`src/rtl/spi_cmd_ctrl.sv`:
```
// SPI command sequencer: synchronises completed SPI frames, decodes and executes
// register commands, builds the response word and arbitrates local inc/dec on reg 0.
module spi_cmd_ctrl #(
  parameter int NREG    = 4,
  parameter int DATA_W  = 16,
  parameter int STEP    = 100,
  parameter int MAX_VAL = 2000
) (
  input  logic                     clk,
  input  logic                     reset,
  input  logic [31:0]              frame_in,
  input  logic                     frame_rdy,
  output logic [31:0]              resp_word,
  input  logic                     local_inc,
  input  logic                     local_dec,
  output logic [NREG*DATA_W-1:0]   regs_flat,
  output logic                     cmd_strobe
);

  typedef enum logic [2:0] {S_IDLE, S_CAPTURE, S_DECODE, S_EXEC, S_RESP} state_e;

  state_e            state_q, state_d;
  logic              rdy_s1_q, rdy_s2_q, rdy_s3_q;
  logic              frame_edge;
  logic              fpend_q, fpend_d, drop;
  logic [3:0]        op_q, addr_q;
  logic [DATA_W-1:0] data_q;
  logic              bad_op_q, bad_addr_q, bad_op_d, bad_addr_d;
  logic [3:0]        seq_q, seq_d;
  logic [7:0]        err_q, err_d;
  logic [31:0]       resp_q, resp_d;
  logic [DATA_W-1:0] regs_q [NREG];
  logic [DATA_W-1:0] regs_d [NREG];
  logic              lpend_q, lpend_d, lpend_up_q, lpend_up_d;
  logic              capture_en, decode_en, exec_en;
  logic              wr_en, wr_r0, loc_req;
  logic [15:0]       rdata;
  logic [1:0]        err_add;
  logic [8:0]        err_sum;
  logic              unused_rsvd;

  assign unused_rsvd = ^frame_in[23:16];

  // Saturating local step on reg 0; values already above the ceiling are left alone.
  function automatic logic [DATA_W-1:0] step_val(input logic [DATA_W-1:0] v, input logic up);
    if (up) begin
      if (32'(v) >= 32'(MAX_VAL))         return v;
      if (32'(v) + 32'(STEP) > 32'(MAX_VAL)) return DATA_W'(MAX_VAL);
      return v + DATA_W'(STEP);
    end
    if (32'(v) < 32'(STEP)) return '0;
    return v - DATA_W'(STEP);
  endfunction

  // 2-FF synchroniser plus an edge-detect flop
  always_ff @(posedge clk or negedge reset) begin
    if (!reset) begin
      rdy_s1_q <= 1'b0;
      rdy_s2_q <= 1'b0;
      rdy_s3_q <= 1'b0;
    end else begin
      rdy_s1_q <= frame_rdy;
      rdy_s2_q <= rdy_s1_q;
      rdy_s3_q <= rdy_s2_q;
    end
  end

  assign frame_edge = rdy_s2_q & ~rdy_s3_q;

  always_ff @(posedge clk or negedge reset) begin
    if (!reset) state_q <= S_IDLE;
    else        state_q <= state_d;
  end

  always_comb begin
    state_d = state_q;
    unique case (state_q)
      S_IDLE:    if (frame_edge || fpend_q) state_d = S_CAPTURE;
      S_CAPTURE: state_d = S_DECODE;
      S_DECODE:  state_d = S_EXEC;
      S_EXEC:    state_d = S_RESP;
      S_RESP:    state_d = S_IDLE;
      default:   state_d = S_IDLE;
    endcase
  end

  always_comb begin
    capture_en = (state_q == S_CAPTURE);
    decode_en  = (state_q == S_DECODE);
    exec_en    = (state_q == S_EXEC);
    cmd_strobe = (state_q == S_RESP);
  end

  // In IDLE a held edge and a fresh edge can coincide: one is consumed, the other stays held.
  always_comb begin
    fpend_d = fpend_q;
    drop    = 1'b0;
    if (state_q == S_IDLE) begin
      fpend_d = fpend_q & frame_edge;
    end else if (frame_edge) begin
      if (fpend_q) drop    = 1'b1;
      else         fpend_d = 1'b1;
    end
  end

  always_comb begin
    bad_op_d   = (op_q > 4'h3);
    bad_addr_d = ((op_q == 4'h1) || (op_q == 4'h2)) && ({28'h0, addr_q} >= 32'(NREG));
    wr_en      = exec_en && (op_q == 4'h1) && !bad_addr_q;
    wr_r0      = wr_en && (addr_q == 4'h0);
    rdata      = '0;
    if (op_q == 4'h2 && !bad_addr_q) begin
      for (int unsigned i = 0; i < NREG; i++)
        if (addr_q == 4'(i)) rdata = 16'(regs_q[i]);
    end else if (op_q == 4'h3) begin
      rdata = 16'(NREG);
    end
  end

  always_comb begin
    err_add = 2'(exec_en && (bad_op_q || bad_addr_q)) + 2'(drop);
    err_sum = {1'b0, err_q} + {7'h0, err_add};
    err_d   = err_sum[8] ? 8'hFF : err_sum[7:0];
    seq_d   = exec_en ? seq_q + 4'd1 : seq_q;
    resp_d  = exec_en ? {4'hA, seq_d, err_d[3:0], 2'b00, bad_addr_q, bad_op_q, rdata} : resp_q;
  end

  // An SPI write to reg 0 wins over a simultaneous local op, which is parked for one cycle.
  always_comb begin
    loc_req    = local_inc ^ local_dec;
    lpend_d    = lpend_q;
    lpend_up_d = lpend_up_q;
    for (int unsigned i = 0; i < NREG; i++) begin
      regs_d[i] = regs_q[i];
      if (wr_en && addr_q == 4'(i)) regs_d[i] = data_q;
    end
    if (wr_r0) begin
      if (loc_req && !lpend_q) begin
        lpend_d    = 1'b1;
        lpend_up_d = local_inc;
      end
    end else if (lpend_q) begin
      regs_d[0] = step_val(regs_d[0], lpend_up_q);
      lpend_d   = 1'b0;
    end else if (loc_req) begin
      regs_d[0] = step_val(regs_d[0], local_inc);
    end
  end

  always_ff @(posedge clk or negedge reset) begin
    if (!reset) begin
      fpend_q    <= 1'b0;
      op_q       <= '0;
      addr_q     <= '0;
      data_q     <= '0;
      bad_op_q   <= 1'b0;
      bad_addr_q <= 1'b0;
      seq_q      <= '0;
      err_q      <= '0;
      resp_q     <= '0;
      lpend_q    <= 1'b0;
      lpend_up_q <= 1'b0;
      for (int unsigned i = 0; i < NREG; i++) regs_q[i] <= '0;
    end else begin
      fpend_q    <= fpend_d;
      seq_q      <= seq_d;
      err_q      <= err_d;
      resp_q     <= resp_d;
      lpend_q    <= lpend_d;
      lpend_up_q <= lpend_up_d;
      for (int unsigned i = 0; i < NREG; i++) regs_q[i] <= regs_d[i];
      if (capture_en) begin
        op_q   <= frame_in[31:28];
        addr_q <= frame_in[27:24];
        data_q <= frame_in[DATA_W-1:0];
      end
      if (decode_en) begin
        bad_op_q   <= bad_op_d;
        bad_addr_q <= bad_addr_d;
      end
    end
  end

  assign resp_word = resp_q;

  always_comb begin
    regs_flat = '0;
    for (int unsigned i = 0; i < NREG; i++) regs_flat[i*DATA_W +: DATA_W] = regs_q[i];
  end

endmodule
```
`config.mk`:
```
export PLATFORM = asap7
export DESIGN_NAME = spi_cmd_ctrl
export DESIGN_NICKNAME = d
export VERILOG_FILES = /design/src/rtl/spi_cmd_ctrl.sv
export SDC_FILE = /design/constraint.sdc
export NUM_CORES = 1
export LEC_CHECK = 0
export BUFFER_PORTS_ARGS = -buffer_cell BUFx2_ASAP7_75t_R
export CAP_MARGIN = 20
export CORE_MARGIN = 1.2
export CORE_UTILIZATION = 63
export CORNER = WC
export CTS_CLUSTER_DIAMETER = 15
export DETAILED_ROUTE_END_ITERATION = 12
export PLACE_DENSITY_LB_ADDON = 0.2
export SLEW_MARGIN = 20
export SYNTH_ARGS = -nofsm -noshare
export SYNTH_HDL_FRONTEND = slang
export SYNTH_SLANG_ARGS = --single-unit
```
`constraint.sdc`:
```
# times in ps, capacitances in fF
create_clock -name clk -period 1945 [get_ports clk]
set_input_delay 291.75 -clock clk [delete_from_list [all_inputs] [get_ports clk]]
set_output_delay 291.75 -clock clk [all_outputs]
set_load 5 [all_outputs]
```
==> results.sh, run 1 <==
export IMPL_hold_buffers=0
export IMPL_maxCapViolCount=0
export IMPL_ant_nets=0
export IMPL_synthesis_instances=857
export IMPL_dpl_cell_count=1165
export IMPL_start_kind="flop"
export IMPL_root_buffer="BUFx4"
export IMPL_yosysUniqueCellTypes=51
export IMPL_grt_pass1_vias=7798
export IMPL_avgSynthCellArea_um2=0.139
export IMPL_die_area_um2=261
export IMPL_hp_class="flop to flop"
export IMPL_vias=8836
export IMPL_power_total_w=0.000330
export IMPL_finalInstanceArea_um2=138
export IMPL_synth_warnings=1
export IMPL_grtUsageTotal=0.120
export IMPL_slew_headroom=0.253
export IMPL_die_h_um=16.1
export IMPL_path_max_fanout=31
export IMPL_layout_drive_gt1_share=0.334
export IMPL_synth_async_reset_ratio=1.00
export IMPL_fin_util=0.750
export IMPL_die_w_um=16.1
export IMPL_placed_cell_area_um2=132
export IMPL_htreeDepth=4
export IMPL_routabilityCongestion=0.581
export IMPL_drc_errors=0
export IMPL_crit_chain="AND3x4 -> NAND2x1 -> BUFx2 -> OR3x1 -> BUFx2 -> AO21x1 -> AO211x2 -> AO221x1 -> AOI211x1 -> OR3x1 -> AO32x1"
export IMPL_syn_cell_area_um2=119
export IMPL_cts_resized=0
export IMPL_clk_path_buf_depth=2
export IMPL_ys_ff_latch=138
export IMPL_finalSetupTns_ps=0
export IMPL_pin_count=134
export IMPL_portBuffers=121
export IMPL_critPathTopFamily="compound AO/OA/AOI/OAI gates"
export IMPL_max_freq_mhz=1200
export IMPL_critPathMaxStageDelay_ps=112
export IMPL_crit_buf_inv=2
export IMPL_status="completed"
export IMPL_wl_per_cell_um=2.18
export IMPL_viasPerCell=7.38
export IMPL_tightest_slew_ps=239
export IMPL_worst_path_max_delay_cell="DFFASRHQNx1"
export IMPL_fin_crit_sh=0.427
export IMPL_power_density_nw_per_um2=2380
export IMPL_routed_wl_um=2610
export IMPL_grt_max_degree=92
export IMPL_area_delta_synth_final_pct=16.3
export IMPL_m3_length_um=1250
export IMPL_first_pass_iters=4
export IMPL_wl_m4_um=329
export IMPL_crit_path_end_kind="flop"
export IMPL_synth_ff_type="DFFASRHQNx1"
export IMPL_cts_num_sinks=138
export IMPL_skew_ps=8.78
export IMPL_min_period_ps=831
export IMPL_antenna_cells=0
export IMPL_final_cells=1198
export IMPL_setup_viol=0
export IMPL_drtIter0Drc=267
export IMPL_slew_viol_final=0
export IMPL_clk_pin_slew_ps=24
export IMPL_cts_setup_buffers=0
export IMPL_seq_area_frac_synth=0.440
export IMPL_grt_overflow_total=0
export IMPL_cts_buffers=17
export IMPL_cts_tree="built"
export IMPL_fp_row_count=50
export IMPL_crit_type="flop to flop"
export IMPL_wl_m2_um=956
export IMPL_fin_nets=1124
export IMPL_leakage_nw=1460
export IMPL_rsz0062_at_grt="false"
export IMPL_core_area_um2=184
export IMPL_grt_pass1_wl_um=4020
export IMPL_crit_required_ps=2057
export IMPL_hpwl_um=1900
export IMPL_clock_latency_ps=126
export IMPL_crit_arrival_ps=942
export IMPL_irDropWorstVdd_uv=875
export IMPL_final_cell_mix="138 x DFFASRHQNx1, 138 x TIEHIx1, 127 x INVx1"
export IMPL_start_util=0.645
export IMPL_hold_violations=0
-- power by group --
part	internal [W]	leakage (nW)	switching [W]
combinational	0.0000676	1080	0.0000884
sequential	0.0000848	291	0.0000249
clock	0.0000344	95.7	0.0000280
-- path summary, 6_finish.rpt --
path	depth (start not counted)	to	slack (ps)	start
max in group asynchronous	3	data_q[3]$_DFFE_PN0P_	1581	reset
setup / recovery	11	regs_flat[8]$_DFF_PN0_	1114	addr_q[3]$_DFFE_PN0P_
min in group asynchronous	1	err_q[3]$_DFF_PN0_	152	reset
hold / removal	1	rdy_s2_q$_DFF_PN0_	68	rdy_s1_q$_DFF_PN0_
hold reg to reg	1	rdy_s2_q$_DFF_PN0_	68	rdy_s1_q$_DFF_PN0_
setup reg to reg	11	regs_flat[8]$_DFF_PN0_	1114	addr_q[3]$_DFFE_PN0P_
-- logic make-up after synthesis --
logic type      Yosys count  share of synthesized area
other cells               2                   0.000735
compound gates          252                      0.247
xor+xnor                 14                     0.0189
simple gates            262                      0.201
flops                   138                      0.440
buf+inv                 187                     0.0898
fa+ha+maj                 2                    0.00282
-- area by class of cell --
type | count | area, µm²
Clock inverter | 11 | 1.49
Tie cell | 142 | 6.21
Tap cell | 100 | 2.92
Clock buffer | 20 | 3.82
Fill cell | 957 | 46.1
Sequential cell | 138 | 52.3
Multi-Input combinational cell | 530 | 55.9
Timing Repair Buffer | 129 | 10.1
Inverter | 128 | 5.61
-- synthesized netlist by cell type (2+ instances only) --
cell | count | share of area
DFFASRHQNx1 | 138 | 0.44
INVx1 | 127 | 0.047
NAND2x1 | 85 | 0.062
AO21x1 | 79 | 0.058
OA21x2 | 72 | 0.062
BUFx2 | 44 | 0.027
AND2x2 | 39 | 0.029
NOR2x1 | 28 | 0.021
AOI21x1 | 27 | 0.026
OR2x2 | 25 | 0.018
AND3x1 | 23 | 0.017
OR3x1 | 23 | 0.017
OA222x2 | 16 | 0.024
AND4x1 | 11 | 0.0094
OAI21x1 | 11 | 0.011
XNOR2x2 | 10 | 0.013
AO31x2 | 8 | 0.016
OR4x1 | 8 | 0.0069
AOI211x1 | 6 | 0.0088
BUFx3 | 6 | 0.0044
AO221x1 | 5 | 0.0061
AO32x1 | 5 | 0.0049
BUFx6f | 5 | 0.0061
OA211x2 | 5 | 0.0049
AND5x1 | 4 | 0.0039
OA22x2 | 4 | 0.0049
XOR2x2 | 4 | 0.0054
BUFx4f | 3 | 0.0029
OA31x2 | 3 | 0.0055
OR4x2 | 3 | 0.0029
AND3x2 | 2 | 0.0017
AND4x2 | 2 | 0.0020
AO211x2 | 2 | 0.0039
AO22x1 | 2 | 0.0022
AO22x2 | 2 | 0.0025
OA33x2 | 2 | 0.0025
OAI22x1 | 2 | 0.0025
OR3x2 | 2 | 0.0017
OR5x1 | 2 | 0.0020
-- stage by stage --
stage	worst slack (ps)	hold WS, ps
after CTS	1127	68.2
after global placement	1142	67.9
after global routing	1091	70.5
after floorplan	1204	67.2
after detailed placement	1136	68.6
final	1114	67.5
-- layer usage --
metal  track usage  share of wire  vias up
M5          0.0278          0.028        4
M3           0.229           0.48      716
M2           0.302           0.37     4826
M6               0              0        2
M4          0.0308           0.13       97
M7               0              0        -
M1               -              -     3191
-- state kept, by name, indices dropped and copies added (netlist names), 3 cells and up --
name	cells
regs_flat	64
op_q	4
data_q	16
state_q	3
addr_q	4
seq_q	4
resp_word	27
err_q	8
(Power assumes the default switching activity.)
==> inputs of run 2 (changes only) <==
Settings changed: CORE_UTILIZATION 63 to 58.
Clock period 1945 ps to 800 ps, I/O delays scaled along.
==> run 2 against run 1 <==
  * Critical path depth is 2 lower
  * Worst setup slack worse by 1000 ps
  * Count of clock-buffer cells in the layout unchanged
  * Clock skew increased by 2.1 ps
==> results.sh, run 2 (same netlist as run 1, synthesis figures left out) <==
export IMPL_routed_wl_um=2630
export IMPL_start_kind="flop"
export IMPL_ant_nets=0
export IMPL_crit_buf_inv=1
export IMPL_clock_latency_ps=127
export IMPL_cts_setup_buffers=0
export IMPL_fp_row_count=52
export IMPL_cp_endpoint="regs_flat[8]$_DFF_PN0_"
export IMPL_worstReg2RegStart="state_q[1]$_DFFE_PN0P_"
export IMPL_grt_pass1_wl_um=4100
export IMPL_slew_headroom=0.247
export IMPL_path_max_fanout=14
export IMPL_hpwl_um=1970
export IMPL_die_w_um=16.7
export IMPL_critPathTopFamily="compound AO/OA/AOI/OAI gates"
export IMPL_crit_path_end_kind="flop"
export IMPL_grt_overflow_total=0
export IMPL_setup_viol=0
export IMPL_vias=8824
export IMPL_cts_tree="built"
export IMPL_wl_per_cell_um=2.17
export IMPL_maxCapViolCount=0
export IMPL_reg2reg_slack_ps=68
export IMPL_grt_max_degree=95
export IMPL_routabilityCongestion=0.636
export IMPL_portBuffers=121
export IMPL_clk_path_buf_depth=2
export IMPL_layout_drive_gt1_share=0.341
export IMPL_htreeDepth=4
export IMPL_crit_required_ps=912
export IMPL_root_buffer="BUFx4"
export IMPL_crit_start="state_q[1]$_DFFE_PN0P_"
export IMPL_critPathMaxStageDelay_ps=128
export IMPL_drc_errors=0
export IMPL_largest_reg_flops=64
export IMPL_fin_nets=1135
export IMPL_pin_count=134
export IMPL_die_h_um=16.7
export IMPL_hp_class="input port to asynchronous set/reset pin"
export IMPL_power_total_w=0.000802
export IMPL_status="completed"
export IMPL_finalSetupTns_ps=0
export IMPL_rr_worst_depth=9
export IMPL_core_area_um2=200
export IMPL_clk_pin_slew_ps=25
export IMPL_skew_ps=10.9
export IMPL_grt_pass1_vias=7792
export IMPL_cp_num_cells=9
export IMPL_rsz0062_at_grt="false"
export IMPL_worst_path_max_delay_cell="DFFASRHQNx1"
export IMPL_irDropWorstVdd_uv=1880
export IMPL_final_cell_mix="138 x DFFASRHQNx1, 138 x TIEHIx1, 136 x BUFx2"
export IMPL_max_freq_mhz=1370
export IMPL_critPathMostFrequentCell="OR4x1"
export IMPL_crit_arrival_ps=844
export IMPL_leakage_nw=1480
export IMPL_worst_r2r_endpoint="regs_flat[8]$_DFF_PN0_"
export IMPL_viasPerCell=7.27
export IMPL_antenna_cells=0
export IMPL_power_density_nw_per_um2=5760
export IMPL_tightest_slew_ps=241
export IMPL_area_delta_synth_final_pct=17.0
export IMPL_fin_crit_sh=0.915
export IMPL_start_util=0.594
export IMPL_slew_viol_final=0
export IMPL_min_period_ps=732
export IMPL_drtIter0Drc=287
export IMPL_crit_type="flop to flop"
export IMPL_first_pass_iters=4
export IMPL_cts_num_sinks=138
export IMPL_hold_violations=0
export IMPL_grtUsageTotal=0.114
export IMPL_die_area_um2=280
export IMPL_crit_chain="OR4x1 -> BUFx2 -> OR4x1 -> OA221x2 -> NAND2x2 -> AO221x1 -> AOI211x1 -> OR3x1 -> AO32x1"
export IMPL_cts_buffers=17
run 2: cell count changes in the layout (fill, tap and decap cells not counted):
cell,change
BUFx10,+1
BUFx16f,+1
BUFx2,+10
BUFx24,-1
BUFx6f,+1
BUFx8,-1
CKINVDCx5p33,+1
CKINVDCx6p67,-1
run 2: area by class of cell:
cell class                      instances  area [µm²]
Multi-Input combinational cell        530        55.9
Clock inverter                         11        1.46
Inverter                              128        5.61
Clock buffer                           20        3.85
Sequential cell                       138        52.3
Fill cell                            1068        60.9
Tie cell                              142        6.21
Timing Repair Buffer                  140        10.9
Tap cell                              104        3.03
run 2: per-layer routing:
metal	track usage	wire (µm)	vias to the layer above
M5	0.0277	75	0
M7	0	0	-
M6	0	0	0
M4	0.0317	344	88
M1	-	-	3213
M2	0.294	993	4826
M3	0.210	1220	697
run 2: power by group:
group | internal, W | switching, W
registers | 0.000206 | 0.0000573
logic | 0.000166 | 0.000219
clock network | 0.0000842 | 0.0000676
run 2: stage by stage:
step | worst slack, ps | cells | instance area [µm²] | utilization | hold slack [ps]
floorplan | 58.8 | 997 | 125 | - | 67.2
global placement | 97.2 | 1178 | 133 | 0.665 | 68.0
detailed placement | 92.9 | 1178 | 133 | 0.665 | 68.6
CTS | 78.8 | 1210 | 139 | 0.692 | 17.4
global route | 46.4 | 1213 | 139 | 0.696 | 3.46
finish | 68.0 | 1213 | 139 | 0.696 | 9.48
run 2: repair_timing:
action                    4_1_cts  5_1_grt
gates resized for setup         0        0
hold endpoints to repair        1       15
hold buffers                    1        1
run 2: worst reg2reg max path, stage delays in order, from the launching register on:
cell and delay, ps:
DFFASRHQNx1 128, OR4x1 93, BUFx2 70, OR4x1 73, OA221x2 64, NAND2x2 41, AO221x1 92, AOI211x1 55
OR3x1 53, AO32x1 48
run 2: worst min-delay path by stage:
stage	start	end	slack, ps	cells past startpoint
CTS	frame_rdy	rdy_s1_q$_DFF_PN0_	17	2
finish	reset	resp_word[23]$_DFFE_PN0P_	9	2
global placement	rdy_s1_q$_DFF_PN0_	rdy_s2_q$_DFF_PN0_	68	1
floorplan	rdy_s1_q$_DFF_PN0_	rdy_s2_q$_DFF_PN0_	67	1
detailed placement	rdy_s1_q$_DFF_PN0_	rdy_s2_q$_DFF_PN0_	69	1
global route	reset	resp_word[23]$_DFFE_PN0P_	3	2
==> inputs of run 3 (changes only) <==
Settings changed: GPL_TIMING_DRIVEN from default to 0.
==> run 3 against run 2 <==
  * Sequential power down 4%
  * Fmax down 5.3%
  * Largest cell class unchanged
  * Total power up 4.1%
  * Largest power group unchanged
  * Combinational power up 8.0%
==> results.sh, run 3 (same netlist as run 1, synthesis figures left out) <==
export IMPL_reg2reg_slack_ps=27
export IMPL_clk_path_buf_depth=2
export IMPL_antenna_cells=0
export IMPL_start_util=0.594
export IMPL_m3_length_um=1340
export IMPL_hpwl_um=2120
export IMPL_grt_overflow_total=0
export IMPL_setup_ws_ps=26.7
export IMPL_slew_headroom=0.549
export IMPL_placed_cell_area_um2=138
export IMPL_status="completed"
export IMPL_grt_pass1_wl_um=4280
export IMPL_min_period_ps=773
export IMPL_hold_violations=0
export IMPL_drtIter0Drc=266
export IMPL_highest_layer="M5"
export IMPL_max_freq_mhz=1290
export IMPL_area_delta_synth_final_pct=20.9
export IMPL_crit_arrival_ps=865
export IMPL_cts_tree="built"
export IMPL_hp_class="input port to flop"
export IMPL_die_area_um2=280
export IMPL_vias=9118
export IMPL_skew_ps=8.38
export IMPL_final_common_cell="BUFx2"
export IMPL_routed_wl_um=2750
export IMPL_clk_pin_slew_ps=23
export IMPL_root_buffer="BUFx4"
export IMPL_fin_util=0.719
export IMPL_power_density_nw_per_um2=5800
export IMPL_grt_max_degree=61
export IMPL_rsz0062_at_grt="false"
export IMPL_first_pass_iters=4
export IMPL_routabilityCongestion=0.611
export IMPL_grt_pass1_vias=8125
export IMPL_core_area_um2=200
export IMPL_place_ws_ps=-8.96
export IMPL_cts_buffers=17
export IMPL_setup_viol=0
export IMPL_largest_reg_flops=64
export IMPL_tightest_slew_ps=144
export IMPL_wl_m4_um=383
export IMPL_crit_required_ps=891
export IMPL_drc_errors=0
export IMPL_irDropWorstVdd_uv=1880
export IMPL_viasPerCell=7.24
export IMPL_portBuffers=120
export IMPL_clock_latency_ps=125
export IMPL_hold_slack_ps=20.2
export IMPL_pin_count=134
export IMPL_cts_num_sinks=138
export IMPL_wl_per_cell_um=2.19
export IMPL_grtUsageTotal=0.120
export IMPL_finalSetupTns_ps=0
export IMPL_die_h_um=16.7
export IMPL_finalInstanceArea_um2=144
export IMPL_leakage_nw=1600
export IMPL_fp_row_count=52
export IMPL_path_max_fanout=10
export IMPL_fin_nets=1181
export IMPL_ant_nets=0
export IMPL_maxCapViolCount=0
export IMPL_crit_type="flop to flop"
export IMPL_layout_drive_gt1_share=0.367
export IMPL_crit_path_end_kind="flop"
export IMPL_htreeDepth=4
export IMPL_start_kind="flop"
export IMPL_fin_crit_sh=0.967
export IMPL_wl_m2_um=973
export IMPL_final_cell_mix="168 x BUFx2, 138 x DFFASRHQNx1, 138 x TIEHIx1"
export IMPL_slew_viol_final=0
export IMPL_fillers=1082
export IMPL_die_w_um=16.7
==> run 3: repair_timing <==
item                                   in CTS  in global routing
pin swaps                                   0                  1
endpoints found under the hold margin      24                  0
setup buffers                               3                  0
setup endpoints to repair                   2                  2
gates resized for setup                     0                  1
hold buffers                                2                  0
==> run 3: area by class of cell <==
class | instances | area (µm²) | share of cell area
Timing Repair Buffer | 127 | 10.1 | 0.0701
Buffer | 59 | 5.09 | 0.0354
Multi-Input combinational cell | 530 | 55.9 | 0.389
Tap cell | 104 | 3.03 | 0.0211
Inverter | 128 | 5.61 | 0.0390
Clock buffer | 25 | 4.81 | 0.0335
Clock inverter | 6 | 0.773 | 0.00537
Sequential cell | 138 | 52.3 | 0.364
Tie cell | 142 | 6.21 | 0.0432
==> run 3: power breakdown <==
part           switching, W  internal (W)  total, W  leakage, nW
clock network     0.0000644      0.000100  0.000165          108
logic              0.000235      0.000180  0.000417         1200
registers         0.0000470      0.000206  0.000254          291
total              0.000347      0.000486  0.000835         1600
==> run 3: per-layer routing <==
metal / GRT usage / vias to the layer above
M7: 0 / -
M6: 0 / 0
M5: 0.0238 / 0
M4: 0.0342 / 86
M3: 0.235 / 750
M2: 0.295 / 4977
M1: - / 3305
==> run 3: final timing paths <==
kind,startpoint,to,cells past startpoint
worst max-delay path,state_q[2]$_DFFE_PN0P_,resp_word[22]$_DFFE_PN0P_,13
worst min-delay path,frame_rdy,rdy_s1_q$_DFF_PN0_,2
worst max register to register,state_q[2]$_DFFE_PN0P_,resp_word[22]$_DFFE_PN0P_,13
worst min register to register,rdy_s1_q$_DFF_PN0_,rdy_s2_q$_DFF_PN0_,1
max in group asynchronous,reset,addr_q[2]$_DFFE_PN0P_,3
min in group asynchronous,reset,err_q[4]$_DFF_PN0_,2
==> run 3: critical path: stages (launching register included) <==
cell,delay [ps]
DFFASRHQNx1,93
INVx2,19
OR3x1,64
BUFx3,54
BUFx2,59
AOI21x1,37
FAx1,53
OR3x1,72
OR2x2,48
OR3x1,66
OR3x1,64
INVx1,34
AO21x1,38
OA21x2,34
==> run 3: through the flow <==
stage | power (W) | std cells
final | 0.000835 | 1259
after floorplan | 0.000579 | 997
after global placement | 0.000661 | 1221
after detailed placement | 0.000666 | 1223
after CTS | 0.000832 | 1259
after global routing | 0.000860 | 1259
